--- src/rtl/id_ex_stage.sv ---
// ID/EX pipeline register with load-use hazard detection and decode handshake.
// Optional stall cycle counter is built only when PERF_CNT_EN is defined.
module id_ex_stage (
   input  logic        clk,
   input  logic        reset,
   input  logic        id_valid,
   output logic        id_ready,
   input  logic [12:0] id_ctrl,
   input  logic [31:0] id_rs_data,
   input  logic [31:0] id_rt_data,
   input  logic [31:0] id_imm,
   input  logic [31:0] id_pc4,
   input  logic [4:0]  id_rs,
   input  logic [4:0]  id_rt,
   input  logic [4:0]  id_rd,
   input  logic        flush,
   input  logic        ex_ready,
   output logic        ex_valid,
   output logic [12:0] ex_ctrl,
   output logic [31:0] ex_rs_data,
   output logic [31:0] ex_rt_data,
   output logic [31:0] ex_imm,
   output logic [31:0] ex_pc4,
   output logic [4:0]  ex_rs,
   output logic [4:0]  ex_rt,
   output logic [4:0]  ex_rd,
   output logic        load_use_stall
`ifdef PERF_CNT_EN
   ,
   output logic [15:0] stall_count
`endif
);

   // state | meaning
   // EMPTY | no instruction held, ex_ctrl forced to 0
   // FULL  | instruction held for the execute stage
   typedef enum logic {EMPTY = 1'b0, FULL = 1'b1} state_t;

   state_t      state_q, state_d;
   logic [12:0] ctrl_q, ctrl_d;
   logic [31:0] rs_data_q, rs_data_d;
   logic [31:0] rt_data_q, rt_data_d;
   logic [31:0] imm_q, imm_d;
   logic [31:0] pc4_q, pc4_d;
   logic [4:0]  rs_q, rs_d;
   logic [4:0]  rt_q, rt_d;
   logic [4:0]  rd_q, rd_d;
   logic        take;

   assign load_use_stall = (state_q == FULL) & ctrl_q[6] & (rt_q != 5'd0) & id_valid &
                           ((rt_q == id_rs) | (rt_q == id_rt));
   assign id_ready = ((state_q == EMPTY) | ex_ready) & ~load_use_stall & ~flush;
   assign take     = id_valid & id_ready;

   always_comb begin
      state_d   = state_q;
      ctrl_d    = ctrl_q;
      rs_data_d = rs_data_q;
      rt_data_d = rt_data_q;
      imm_d     = imm_q;
      pc4_d     = pc4_q;
      rs_d      = rs_q;
      rt_d      = rt_q;
      rd_d      = rd_q;
      if (flush) begin
         state_d = EMPTY;
         ctrl_d  = '0;
      end else if (take) begin
         state_d   = FULL;
         ctrl_d    = id_ctrl;
         rs_data_d = id_rs_data;
         rt_data_d = id_rt_data;
         imm_d     = id_imm;
         pc4_d     = id_pc4;
         rs_d      = id_rs;
         rt_d      = id_rt;
         rd_d      = id_rd;
      end else if ((state_q == FULL) && ex_ready) begin
         // covers both a plain drain and a load-use bubble
         state_d = EMPTY;
         ctrl_d  = '0;
      end
   end

   always_ff @(posedge clk) begin
      if (reset) begin
         state_q   <= EMPTY;
         ctrl_q    <= '0;
         rs_data_q <= '0;
         rt_data_q <= '0;
         imm_q     <= '0;
         pc4_q     <= '0;
         rs_q      <= '0;
         rt_q      <= '0;
         rd_q      <= '0;
      end else begin
         state_q   <= state_d;
         ctrl_q    <= ctrl_d;
         rs_data_q <= rs_data_d;
         rt_data_q <= rt_data_d;
         imm_q     <= imm_d;
         pc4_q     <= pc4_d;
         rs_q      <= rs_d;
         rt_q      <= rt_d;
         rd_q      <= rd_d;
      end
   end

   assign ex_valid   = (state_q == FULL);
   assign ex_ctrl    = ctrl_q;
   assign ex_rs_data = rs_data_q;
   assign ex_rt_data = rt_data_q;
   assign ex_imm     = imm_q;
   assign ex_pc4     = pc4_q;
   assign ex_rs      = rs_q;
   assign ex_rt      = rt_q;
   assign ex_rd      = rd_q;

`ifdef PERF_CNT_EN
   logic [15:0] stall_count_q, stall_count_d;

   always_comb begin
      stall_count_d = stall_count_q;
      if (load_use_stall && (stall_count_q != 16'hFFFF))
         stall_count_d = stall_count_q + 16'd1;
   end

   always_ff @(posedge clk) begin
      if (reset) stall_count_q <= '0;
      else       stall_count_q <= stall_count_d;
   end

   assign stall_count = stall_count_q;
`endif

endmodule

--- config.mk ---
export PLATFORM = asap7
export DESIGN_NAME = id_ex_stage
export DESIGN_NICKNAME = d
export VERILOG_FILES = /design/src/rtl/id_ex_stage.sv
export SDC_FILE = /design/constraint.sdc
export NUM_CORES = 1
export LEC_CHECK = 0
export BUFFER_PORTS_ARGS = -buffer_cell BUFx2_ASAP7_75t_R
export CELL_PAD_IN_SITES_DETAIL_PLACEMENT = 0
export CELL_PAD_IN_SITES_GLOBAL_PLACEMENT = 1
export CORE_ASPECT_RATIO = 0.9
export CORE_MARGIN = 1
export CORE_UTILIZATION = 40
export CORNER = BC
export DETAILED_ROUTE_END_ITERATION = 10
export PLACE_DENSITY = 0.91
export SYNTH_ARGS = -nofsm -noshare
export SYNTH_HDL_FRONTEND = slang
export SYNTH_SLANG_ARGS = --single-unit
--- constraint.sdc ---
# times in ps, capacitances in fF
create_clock -name clk -period 360 [get_ports clk]
set_clock_uncertainty 15 [all_clocks]
set_input_delay 54 -clock clk [delete_from_list [all_inputs] [get_ports clk]]
set_output_delay 54 -clock clk [all_outputs]
set_load 5 [all_outputs]
======== Word level (Yosys, flattened, before mapping) ========
Cells that the tools add are included.
word-level totals
  flip-flop bits (word level) ............. 157
  bits in latches ......................... 0
  memory bits (writable) .................. 0
  ROM bits ................................ 0
  bits of input ports ..................... 161
  logic and storage cells ................. 32
  memories ................................ 0
operators by class
  add/sub/neg operators ................... 0
  $mul .................................... 0
  div/mod/pow operators ................... 0
  $lt $le $gt $ge ......................... 0
  eq/ne operators ......................... 2
  shift-type cells ........................ 0
  muxes and demuxes ....................... 4
  bitwise logic cells ..................... 12
  reductions and logical operators ........ 5
operators with widths
  cell                 number
  $mux W13             2
  $eq A5 B5 Y1         2
  $and A1 B1 Y1        7
  $reduce_bool A5 Y1   1
  $not A1 Y1           3
  $mux W1              2
  $or A1 B1 Y1         2
  $reduce_and A2 Y1    1
  $reduce_bool A2 Y1   1
  $reduce_or A2 Y1     1
  $logic_and A1 B1 Y1  1

======== Logic depth before layout (Yosys ltp) ========
Gate-level depths: netlist of the first run.
  word-level depth ........................ 9
  mapped depth ............................ 7

======== Worst setup path after synthesis of the first run ========
OpenSTA, ideal clock, no wires.
  kind .................................... input -> output
  start point ............................. in id_rs[1]
  end point ............................... out id_ready
  data arrival time ....................... 198.3 ps
  data required time ...................... 291.0 ps
  setup slack ............................. 92.7 ps
  cell stages on the path ................. 6
  path through ............................ XNOR2x2 OR5x1 AO21x2 BUFx3 BUFx3 AND3x1
between the ends
  longest elaborated chain between the ends .. 6
ends and longest elaborated chain
  item                         RTL line  text
  start, declared              13        input logic [4:0] id_rs,
  $eq A5 B5 Y1                 51        ((rt_q == id_rs) | (rt_q == id_rt));
  $or A1 B1 Y1                 51
  $and A1 B1 Y1                50        assign load_use_stall = (state_q == FULL) & ctrl_q[6] & (rt_q != 5'd0) & id_valid &
  $not A1 Y1                   52        assign id_ready = ((state_q == EMPTY) | ex_ready) & ~load_use_stall & ~flush;
  $and A1 B1 Y1 (2 in series)  52
  end, declared                7         output logic id_ready,
Every way passes these cells.

======== Worst setup path in the final report of the first run ========
  start point ............................. reg rt_q[2] (netlist: ex_rt[2])
  end point ............................... out load_use_stall
between the ends
  longest elaborated chain between the ends .. 4
ends and longest elaborated chain
  item                         RTL line  text
  start, declared              46        logic [4:0] rt_q, rt_d;
  start signal, assigned       104       rt_q <= rt_d;
  $reduce_bool A5 Y1           50
  $and A1 B1 Y1 (2 in series)  50
  $and A1 B1 Y1 *              50
  end, declared                27        output logic load_use_stall
Every way passes the cells marked *; elsewhere a longest branch is shown, timed or not.

==> results of run 1 <==
## what timing repair did
| action | in CTS | in global routing |
|---|---|---|
| gates resized for setup | 0 | 1 |
| setup buffers | 0 | 0 |
| hold buffers | 161 | 0 |
| endpoints found under the setup margin | 0 | 1 |
| endpoints found under the hold margin | 157 | 0 |
## power by group through the flow
| stage | combinational [mW] | clock (mW) | sequential [mW] |
|---|---|---|---|
| after detailed placement | 0.336 | 0 | 0.744 |
| final | 0.377 | 0.711 | 0.724 |
| after floorplan | 0.238 | 0 | 0.742 |
| after CTS | 0.377 | 0.719 | 0.724 |
| after global placement | 0.335 | 0 | 0.743 |
| after global routing | 0.391 | 0.738 | 0.725 |
## cell families after synthesis
kind of cell,share of synthesized area [%]
flip-flops,48.3
buffers and inverters,13.9
AO/OA/AOI/OAI,32.3
AND/OR/NAND/NOR,3.80
XOR/XNOR,1.69
## layout make-up
type / count / area (µm²)
clock buffers: 21 / 4.75
clock inverters: 11 / 1.72
fillers: 1132 / 96.3
inverters: 162 / 7.10
multi-input cells: 348 / 35.9
flip-flops and latches: 157 / 45.8
well taps: 106 / 3.09
repair buffers: 492 / 36.4
## layer usage
metal	part of all wire, %	up-vias	track usage (%)
M4	16	177	6.30
M1	-	3357	-
M2	35	4261	22.6
M6	0.15	0	0
M3	44	708	18.2
M5	5.1	2	3.66
M7	0	-	0
## state kept, by name, indices dropped and copies added (netlist names)
register    cells
ex_rs_data     32
ex_imm         32
ex_rt           5
ex_rs           5
ex_ctrl        13
ex_pc4         32
ex_valid        1
ex_rd           5
ex_rt_data     32
## per-stage QoR
stage | std cells | hold slack, ps | util (%)
after global routing | 1297 | 1.97 | 58.3
after floorplan | 735 | 32.7 | -
final | 1297 | 5.63 | 58.3
after CTS | 1297 | 4.43 | 58.3
after global placement | 1104 | 35.0 | 50.4
after detailed placement | 1104 | 34.4 | 50.4
## synthesized netlist by cell type, drive strengths merged
master / count / area, µm²
NAND2: 1 / 0.146
OR4: 1 / 0.102
AND5: 1 / 0.117
NOR2: 15 / 1.31
AOI211: 1 / 0.175
AND3: 2 / 0.175
OR2: 1 / 0.0875
XNOR2: 10 / 1.60
OR5: 2 / 0.233
INV: 162 / 7.09
OA211: 142 / 16.6
BUF: 68 / 6.07
AO21: 157 / 13.7
OAI21: 1 / 0.117
DFFHQN: 157 / 45.8
AND4: 14 / 1.43
## tightest hold or removal path: stages
cell and delay [ps]:
BUFx2 10, BUFx2 12, OA211x2 21
## final timing paths
path / endpoint / cells past startpoint
worst min-delay path: ex_rs_data[1] / 3
worst max register to register: ex_pc4[23] / 6
worst max-delay path: load_use_stall / 6
worst min register to register: ex_ctrl[10] / 2
==> key figures, run 1 <==
Setup path
  • CP bufs+invs: 3
  • Flop-to-flop setup slack: approximately 59 ps
  • Worst path arrival time: ~280 ps
  • Slowest cell on the critical path: DFFHQNx1
  • WS Path Type: reg -> out
  • Worst endpoint required time: around 290 ps
  • Slowest stage delay, CP: around 49 ps
  • Critical path, cell by cell: XNOR2x2, OR5x1, AO21x2, BUFx4f, INVx1, BUFx2
  • Critical Path End Type: primary output
  • Top cell family by delay on the critical path: buffers and inverters
  • CP Launch Point: ex_rt[2]
  • Crit-path max FO: 24
  • Startpoint types: flop
  • R2R Path Start: ex_rt[2]

Floorplan
  • Die height: approximately 17 µm
  • Die W: approximately 18 µm
  • Full die area: 302 µm²
  • Total core area: 231 µm²
  • Row cnt: 53
  • Ports: 320
  • Initial core utilization: 41.0%

Global route
  • Grt ovf: 0
  • First-pass GRT wire length: between 4 and 5 mm
  • GRT Util Overall: between 10% and 20%
  • Vias in the first global route: around 8,000
  • Largest net degree at the start of global routing: 73

Pwr
  • P per Cell Area: ~13,000 nW/µm²
  • Clock power share: roughly two fifths
  • Gate power share: 20.8%
  • NetSw: between 500 and 600 µW
  • Sw frac: around 28%
  • Overall Power: about 1.8 mW
  • P_leak: a little over 80 nW
  • VDD IR max: 6.30 mV
  • Flop pwr share: about two fifths
  • Int Power: around 1.3 mW

STA
  • Worst slew pin tran: around 150 ps
  • Fin crit share: 96.5%
  • Final setup vio count: 0
  • Hold violation total from the final report: 0
  • RSZ-0062 raised after global routing: no
  • Post-route setup slack: approximately 13 ps
  • Post-route setup TNS: 0 ps
  • Max Fclk: 2.88 GHz
  • Minimum clock period: 347 ps
  • Max Slew Vio Count: 0
  • Slew headroom: a little over half

Placed design
  • Post-Place Worst Slack: just under 60 ps
  • Post-DP HPWL: about 1.8 mm
  • Post-DP Area: between 100 and 150 µm²
  • Placer Congestion: 0.569
  • Port bufs: about 320

Run status
  • Status: finished, final reports clean

Detailed routing
  • M4 wire len: roughly 420 µm
  • Routed length on M3: 1.13 mm
  • Initial drt markers: 218
  • M2 WL: slightly above 900 µm
  • Post-route DRC: 0
  • DRT Wirelength: 2.60 mm
  • WL/cell: roughly 2 µm
  • Via count: roughly 8,500
  • Avg Vias per Cell: 6.56
  • DR pass1 iterations: 4
  • Detail Route Antenna Nets: 0

Min path
  • HP Class: in -> reg
  • Worst hold start: id_rs_data[1]

Final layout
  • Area Overhead vs Synth: 42.2%
  • Final Instance Area: 135 µm²
  • N_diodes: 0
  • NumNets Final: between 1,000 and 1,500
  • Commonest cells after routing, fill and taps aside: BUFx2, INVx1, DFFHQNx1
  • Most common cell after layout, fill and taps aside: BUFx2
  • Layout cell share with drive strength beyond 1: a little under three fifths

Logic synthesis
  • Yosys Warn Count: 1
  • Sequential area share after synthesis: between 40% and 50%
  • Syn Inst Count: 735
  • Mean post-synth cell area: 0.129 µm²
  • Register bit count reported by yosys: between 150 and 200
  • Synth Net Count: roughly 900
  • Mapped Area: about 95 µm²
  • Post-synth cell types: 19

CTS
  • CTS tree: built
  • CTS root buf: BUFx4
  • Clock sink count: around 160
  • Cts bufs inserted: 17
  • CTS clk-pin slew, worst paths: between 10 and 15 ps
  • Buffer depth of the longest clock path: 2
  • H-Tree Level Count: 4
  • Skew-Pair Late Insertion Delay: 64 ps

Flow run
  • Max-cap violations: 0
Note: power is estimated with default switching activity, not from simulation.
==> run 2: changes to the inputs <==
--- a/config.mk
+++ b/config.mk
@@ -5,12 +5,13 @@
 export SDC_FILE = /design/constraint.sdc
 export NUM_CORES = 1
 export LEC_CHECK = 0
+export ABC_AREA = 1
 export BUFFER_PORTS_ARGS = -buffer_cell BUFx2_ASAP7_75t_R
 export CELL_PAD_IN_SITES_DETAIL_PLACEMENT = 0
 export CELL_PAD_IN_SITES_GLOBAL_PLACEMENT = 1
 export CORE_ASPECT_RATIO = 0.9
 export CORE_MARGIN = 1
-export CORE_UTILIZATION = 40
+export CORE_UTILIZATION = 41
 export CORNER = BC
 export DETAILED_ROUTE_END_ITERATION = 10
 export PLACE_DENSITY = 0.91
==> run 2 against run 1 <==
  * Routed wire length decreased by 6.7%
  * Sequential power increased by 3.0%
  * Sequential cell count unchanged
  * Largest cell class unchanged
  * Global-route usage down 0.77 points
==> key figures, run 2 <==
Logic synthesis
  • Area leader, netlist: DFFHQNx1
  • Ranking of synthesized cells by area: DFFHQNx1, AOI21x1, OAI21x1
  • Dominant synthesized flop cell: DFFHQNx1
  • Sequential area share after synthesis: 46.1% (-2.2 points)
  • Mapped Area: 99.3 µm² (+4.8%)
  • Synth Net Count: 884 (-1.3%)
  • Share of the synthesized area in the top cell type: 46.1% (-2.2 points)
  • Post-synth cell types: 20 (+1)
  • Register bit count reported by yosys: 157 (unchanged)
  • Count leader, synth: INVx1
  • Mean post-synth cell area: 0.137 µm² (+6.6%)
  • Yosys Warn Count: 1 (unchanged)
  • Asr flop ratio synth: 0% (unchanged)
  • Syn Inst Count: 723 (-1.6%)
  • List of most frequent post-synthesis cells: INVx1, AOI21x1, DFFHQNx1, OAI21x1, BUFx2

Floorplan
  • Row cnt: 54 (+1.9%)
  • Die W: 18.4 µm (+1.0%)
  • Total core area: 239 µm² (+3.2%)
  • Initial core utilization: 41.6% (+0.63 points)
  • Die height: 16.8 µm (+1.0%)
  • Ports: 320 (unchanged)
  • Full die area: 309 µm² (+2.0%)

Final layout
  • Core Util, Final: 61.3% (+3.0 points)
  • FILL cells: 1,135 (+0.27%)
  • Area Overhead vs Synth: 47.1%
  • Most common cell after layout, fill and taps aside: BUFx2
  • Commonest cells after routing, fill and taps aside: BUFx2, INVx1, AOI21x1, DFFHQNx1, OAI21x1
  • N_diodes: 0 (unchanged)
  • NumNets Final: 1,407 (+5.1%)
  • Layout cell share with drive strength beyond 1: 47.7% (-9.5 points)

Setup path
  • Reg2Reg Depth: 8 (+2)
  • Startpoint types: flop
  • Flop-to-flop setup slack: 74 ps (+15 ps)
  • Crit-path max FO: 5 (-79%)
  • Reg-to-reg endpoint: ex_rd[3]
  • R2R Path Start: ex_rt[3]
  • Worst path arrival time: 230 ps (-48 ps)
  • Worst endpoint required time: 291 ps (about the same)
  • WS Path Type: reg -> out
  • Critical Path End Type: primary output

CTS
  • Clock sink count: 157 (unchanged)
  • Buffer depth of the longest clock path: 2 (unchanged)
  • CTS clk-pin slew, worst paths: 14 ps (about the same)
  • Cts bufs inserted: 17 (unchanged)
  • CTS tree: built
  • Skew-Pair Late Insertion Delay: 62 ps (-2 ps)
  • CTS root buf: BUFx4
  • H-Tree Level Count: 4 (unchanged)

Min path
  • Hold Path Sink: ex_pc4[26]
  • Worst hold start: id_pc4[26]
  • WHS Path Cells: 4 (+1)
  • HP Class: in -> reg

Global route
  • GRT Util Overall: 9.46% (-0.77 points)
  • Vias in the first global route: 8,066 (-1.2%)
  • Grt ovf: 0 (unchanged)
  • First-pass GRT wire length: 3.87 mm (-4.2%)
  • Largest net degree at the start of global routing: 41 (-44%)

Detailed routing
  • Post-route DRC: 0 (unchanged)
  • Initial drt markers: 213 (-2.3%)
  • WL/cell: 1.78 µm (-11%)
  • M4 wire len: 316 µm (-24%)
  • Via count: 8,145 (-4.2%)
  • Avg Vias per Cell: 5.96 (-9.1%)
  • Routed length on M3: 1.12 mm (-1.1%)
  • DRT Wirelength: 2.43 mm (-6.7%)
  • Detail Route Antenna Nets: 0 (unchanged)
  • DR pass1 iterations: 3 (-1)
  • M2 WL: 852 µm (-6.9%)

STA
  • Final setup vio count: 0 (unchanged)
  • Worst slew pin tran: 135 ps (-11.2 ps)
  • Post-route setup slack: 61.0 ps (+48.3 ps)
  • Slew headroom: 57.7% (+3.5 points)
  • Post-route setup TNS: 0 ps (unchanged)
  • Hold violation total from the final report: 0 (unchanged)
  • Max Slew Vio Count: 0 (unchanged)
  • Minimum clock period: 299 ps (-48.3 ps)
  • Fin crit share: 83.1% (-13 points)
  • Max Fclk: 3.34 GHz (+16%)
  • RSZ-0062 raised after global routing: no

Pwr
  • P_leak: 79.2 nW (-3.0%)
  • P per Cell Area: 12,900 nW/µm² (-3.9%)
  • Overall Power: 1.89 mW (+4.2%)
  • VDD IR max: 9.37 mV (+49%)

Placed design
  • Placer Congestion: 0.550 (-3.4%)
  • Post-DP HPWL: 1.77 mm (+0.73%)
  • Port bufs: 319 (unchanged)
  • Post-Place Worst Slack: 73.5 ps (+15.2 ps)

Run status
  • Status: finished, final reports clean

Flow run
  • Max-cap violations: 0 (unchanged)
[run 2: per-layer routing]
layer	track usage (%)	vias up
M5	3.14	2
M4	5.53	177
M3	17.9	548
M7	0	-
M6	0	0
M1	-	3329
M2	20.1	4089
[run 2: how the worst max path moves through the flow]
stage / start / endpoint / cells after the start
after global placement: id_rs[0] / ex_rt[2] / 9
after CTS: ex_rt[2] / id_ready / 7
after detailed placement: id_rs[4] / ex_rs_data[6] / 10
final: ex_rt[2] / id_ready / 7
after floorplan: ex_rt[4] / ex_imm[15] / 9
after global routing: ex_rt[2] / id_ready / 7
[run 2: metrics by stage]
step / hold slack [ps] / area (µm²) / std cells
6_report: 2.16 / 146 / 1367
3_5_place_dp: 21.1 / 124 / 1128
2_1_floorplan: 20.1 / 99.3 / 723
4_1_cts: 0.00356 / 144 / 1339
3_3_place_gp: 20.9 / 124 / 1128
5_1_grt: -0.134 / 146 / 1367
[run 2: layout make-up]
cell class | instances | area [µm²] | area share [%]
Timing Repair Buffer | 555 | 41.5 | 28.4
Clock buffer | 24 | 5.50 | 3.76
Clock inverter | 8 | 1.36 | 0.928
Tap cell | 108 | 3.15 | 2.15
Multi-Input combinational cell | 352 | 41.7 | 28.6
Sequential cell | 157 | 45.8 | 31.3
Inverter | 163 | 7.17 | 4.91
[run 2: report_power, final]
part	internal, mW	switching, mW	total [mW]	leakage [nW]
Sequential	0.711	0.0354	0.746	25.4
Combinational	0.167	0.226	0.393	47.6
Clock	0.455	0.294	0.750	6.13
Total	1.33	0.555	1.89	79.2
[run 2: timing repair]
action / in CTS / in global routing
setup buffers: 0 / 0
hold buffers: 179 / 28
gates resized for setup: 0 / 0
hold endpoints to repair: 157 / 28
[run 2: kinds of logic after synthesis]
logic type,after synthesis,synth area share [%]
xor gates and xnor gates,10,1.64
DFF,157,46.1
and+or+nand+nor,40,4.92
buffers and inverters,214,11.9
AOI/OAI and AO/OA,302,35.4
[run 2: worst max-delay path, cell delays in order, from the launching register on]
cell and delay (ps):
DFFHQNx1 55, XNOR2x1 24, NOR2x1 11, INVx1 9
NOR2x1 11, OAI21x1 19, AND2x2 17, BUFx2 19
==> run 3: changes to the inputs <==
==> config.mk (replaced) <==
export PLATFORM = asap7
export DESIGN_NAME = id_ex_stage
export DESIGN_NICKNAME = d
export VERILOG_FILES = /design/src/rtl/id_ex_stage.sv
export SDC_FILE = /design/constraint.sdc
export NUM_CORES = 1
export LEC_CHECK = 0
export ABC_AREA = 0
export BUFFER_PORTS_ARGS = -buffer_cell BUFx2_ASAP7_75t_R
export CELL_PAD_IN_SITES_DETAIL_PLACEMENT = 0
export CELL_PAD_IN_SITES_GLOBAL_PLACEMENT = 1
export CORE_ASPECT_RATIO = 0.9
export CORE_MARGIN = 1
export CORE_UTILIZATION = 33
export CORNER = BC
export DETAILED_ROUTE_END_ITERATION = 10
export PLACE_DENSITY = 0.81
export SYNTH_ARGS = -nofsm -noshare
export SYNTH_HDL_FRONTEND = slang
export SYNTH_SLANG_ARGS = --single-unit
==> constraint.sdc (replaced) <==
# times in ps, capacitances in fF
create_clock -name clk -period 250 [get_ports clk]
set_clock_uncertainty 15 [all_clocks]
set_input_delay 37.5 -clock clk [delete_from_list [all_inputs] [get_ports clk]]
set_output_delay 37.5 -clock clk [all_outputs]
set_load 5 [all_outputs]
==> run 3 against run 2 <==
  * The flow now finishes with violations (negative setup slack)
  * Sequential share of layout area down 2.5 points
  * Setup slack worse by 100 ps
  * Sequential power up 39%
  * Sequential cell count unchanged
  * Critical path depth down 1
  * Final cell count up 14%
  * Non-clock buffer count up 194
  * Global-route usage down 0.085 points
  * Via count up 23%
  * Combinational power up 65%
  * Clock-buffer cell count up 6
  * Routed wire length up 28%
  * Critical path type unchanged
  * Critical endpoint unchanged
  * Largest cell class is now buffers
==> key figures, run 3 (synthesis results as in run 1) <==
Run status
  • Status: finished with violations
  • Failing checks: negative setup slack

STA
  • Slew headroom: 66.5% (+8.7 points)
  • Worst slew pin tran: 107 ps (-27.9 ps)
  • Post-route setup slack: -43.4 ps (-104 ps)
  • RSZ-0062 raised after global routing: yes
  • Minimum clock period: a little under 300 ps
  • Fin crit share: 117%
  • Final setup vio count: 128 (+128)
  • Max Slew Vio Count: 0 (unchanged)
  • Max Fclk: 3.41 GHz
  • Hold violation total from the final report: 0 (unchanged)

Pwr
  • Gate power share: 22.2% (+1.4 points)
  • Clock power share: 42.0% (+2.3 points)
  • Int Power: 2.21 mW (+65%)
  • P_leak: 106 nW (+33%)
  • Sw frac: 24.3% (-5.1 points)
  • NetSw: 710 µW (+28%)
  • P per Cell Area: 18,300 nW/µm² (+42%)
  • Flop pwr share: 35.8% (-3.7 points)
  • VDD IR max: 5.25 mV (-44%)

Detailed routing
  • Via count: 10,053 (+23%)
  • Avg Vias per Cell: 6.42 (+7.8%)
  • DR pass1 iterations: 4 (+1)
  • WL/cell: 1.98 µm (+12%)
  • Post-route DRC: 0 (unchanged)
  • Initial drt markers: 202 (-5.2%)
  • DRT Wirelength: 3.10 mm (+28%)
  • Detail Route Antenna Nets: 0 (unchanged)

Setup path
  • CP Launch Point: ex_rt[2]
  • Critical Path End Type: primary output
  • WS Path Type: reg -> out
  • Worst endpoint required time: 198 ps (-93 ps)
  • Worst path arrival time: 241 ps (+11 ps)
  • R2R Path Start: ex_rt[2]
  • Crit-path max FO: 4 (-1)
  • Startpoint types: flop

Placed design
  • Post-Place Worst Slack: 2.71 ps (-70.8 ps)
  • Port bufs: 319 (unchanged)
  • DP Cell Count: 1,144 (+1.4%)
  • Post-DP HPWL: 1.99 mm (+12%)
  • Placer Congestion: 0.569 (+3.6%)

Final layout
  • N_diodes: 0 (unchanged)
  • Final cell count without fillers: 1,565 (+14%)
  • Layout cell share with drive strength beyond 1: 64.8% (+17 points)
  • Commonest cells after routing, fill and taps aside: BUFx2, INVx1, DFFHQNx1
  • Most common cell after layout, fill and taps aside: BUFx2
  • Area Overhead vs Synth: 67.8%
  • NumNets Final: 1,596 (+13%)

Floorplan
  • Initial core utilization: 33.4% (-8.3 points)
  • Total core area: 284 µm² (+19%)
  • Full die area: 359 µm² (+16%)
  • Ports: 320 (unchanged)
  • Row cnt: 59 (+9.3%)
  • Die height: 18.1 µm (+7.8%)
  • Die W: 19.9 µm (+7.9%)

Global route
  • GRT Util Overall: 9.38% (-0.085 points)
  • Grt ovf: 0 (unchanged)
  • Largest net degree at the start of global routing: 50 (+22%)
  • First-pass GRT wire length: 4.31 mm (+11%)
  • Vias in the first global route: 8,816 (+9.3%)

CTS
  • Skew-Pair Late Insertion Delay: 62 ps (about the same)
  • CTS tree: built
  • CTS clk-pin slew, worst paths: 13 ps (about the same)
  • Cts bufs inserted: 17 (unchanged)
  • H-Tree Level Count: 4 (unchanged)
  • CTS root buf: BUFx4
  • Clock sink count: 157 (unchanged)
  • Buffer depth of the longest clock path: 2 (unchanged)

Flow run
  • Max-cap violations: 0 (unchanged)

Min path
  • Worst hold start: id_rt_data[4]
  • HP Class: in -> reg
run 3: changes by cell type in the layout (fill, tap and decap cells not counted), sizes merged, moves of 16 or more:
cell / change
AOI21: -157
BUF: +200
OAI21: -143
OA211: +142
NAND3: -16
AO21: +157
run 3: cell type report:
class | count | area (µm²)
inverters | 162 | 7.13
clock buffers | 30 | 7.28
flip-flops and latches | 157 | 45.8
clock inverters | 1 | 0.0729
fillers | 1276 | 125
multi-input cells | 348 | 35.9
repair buffers | 749 | 59.3
well taps | 118 | 3.44
run 3: worst max-delay path, stage by stage, from the launching register on:
cell,delay (ps)
DFFHQNx1,48
XNOR2x2,28
OR5x1,32
AO21x2,25
BUFx6f,16
AND3x1,12
BUFx3,17
run 3: worst paths after layout:
| path | to | slack (ps) | cells past startpoint |
|---|---|---|---|
| setup reg to reg | ex_rs_data[29] | -9 | 9 |
| setup / recovery | id_ready | -43 | 6 |
| hold / removal | ex_rt_data[4] | 3 | 4 |
| hold reg to reg | ex_ctrl[7] | 36 | 2 |
run 3: metrics by stage:
step	area (µm²)	total power, mW	util (%)	TNS, ps	hold slack (ps)
floorplan	94.7	1.41	-	0	17.8
global placement	120	1.56	42.4	0	34.6
detailed placement	120	1.57	42.4	0	35.0
CTS	146	2.86	51.5	-1135	-31.2
global route	159	2.97	56.0	-1488	-0.523
finish	159	2.91	56.0	-553	3.39
run 3: timing repair:
action,in CTS,in global routing
hold buffers,238,128
cloned,1,10
setup buffers,5,9
pin swaps,2,2
resized for setup,18,35
setup endpoints to repair,2,151
endpoints found under the hold margin,157,85
run 3: power by group through the flow:
stage | registers (mW) | clock network, mW | logic (mW)
after global placement | 1.07 | 0 | 0.493
after detailed placement | 1.07 | 0 | 0.496
after global routing | 1.04 | 1.26 | 0.669
final | 1.04 | 1.23 | 0.647
after floorplan | 1.07 | 0 | 0.342
after CTS | 1.04 | 1.23 | 0.582
run 3: routing by layer:
metal	track usage (%)	routed length (µm)	vias to the layer above
M1	-	-	3870
M2	20.0	1040	5164
M3	17.8	1450	854
M4	5.71	478	165
M5	2.69	130	0
M6	0	0	0
M7	0	0	-
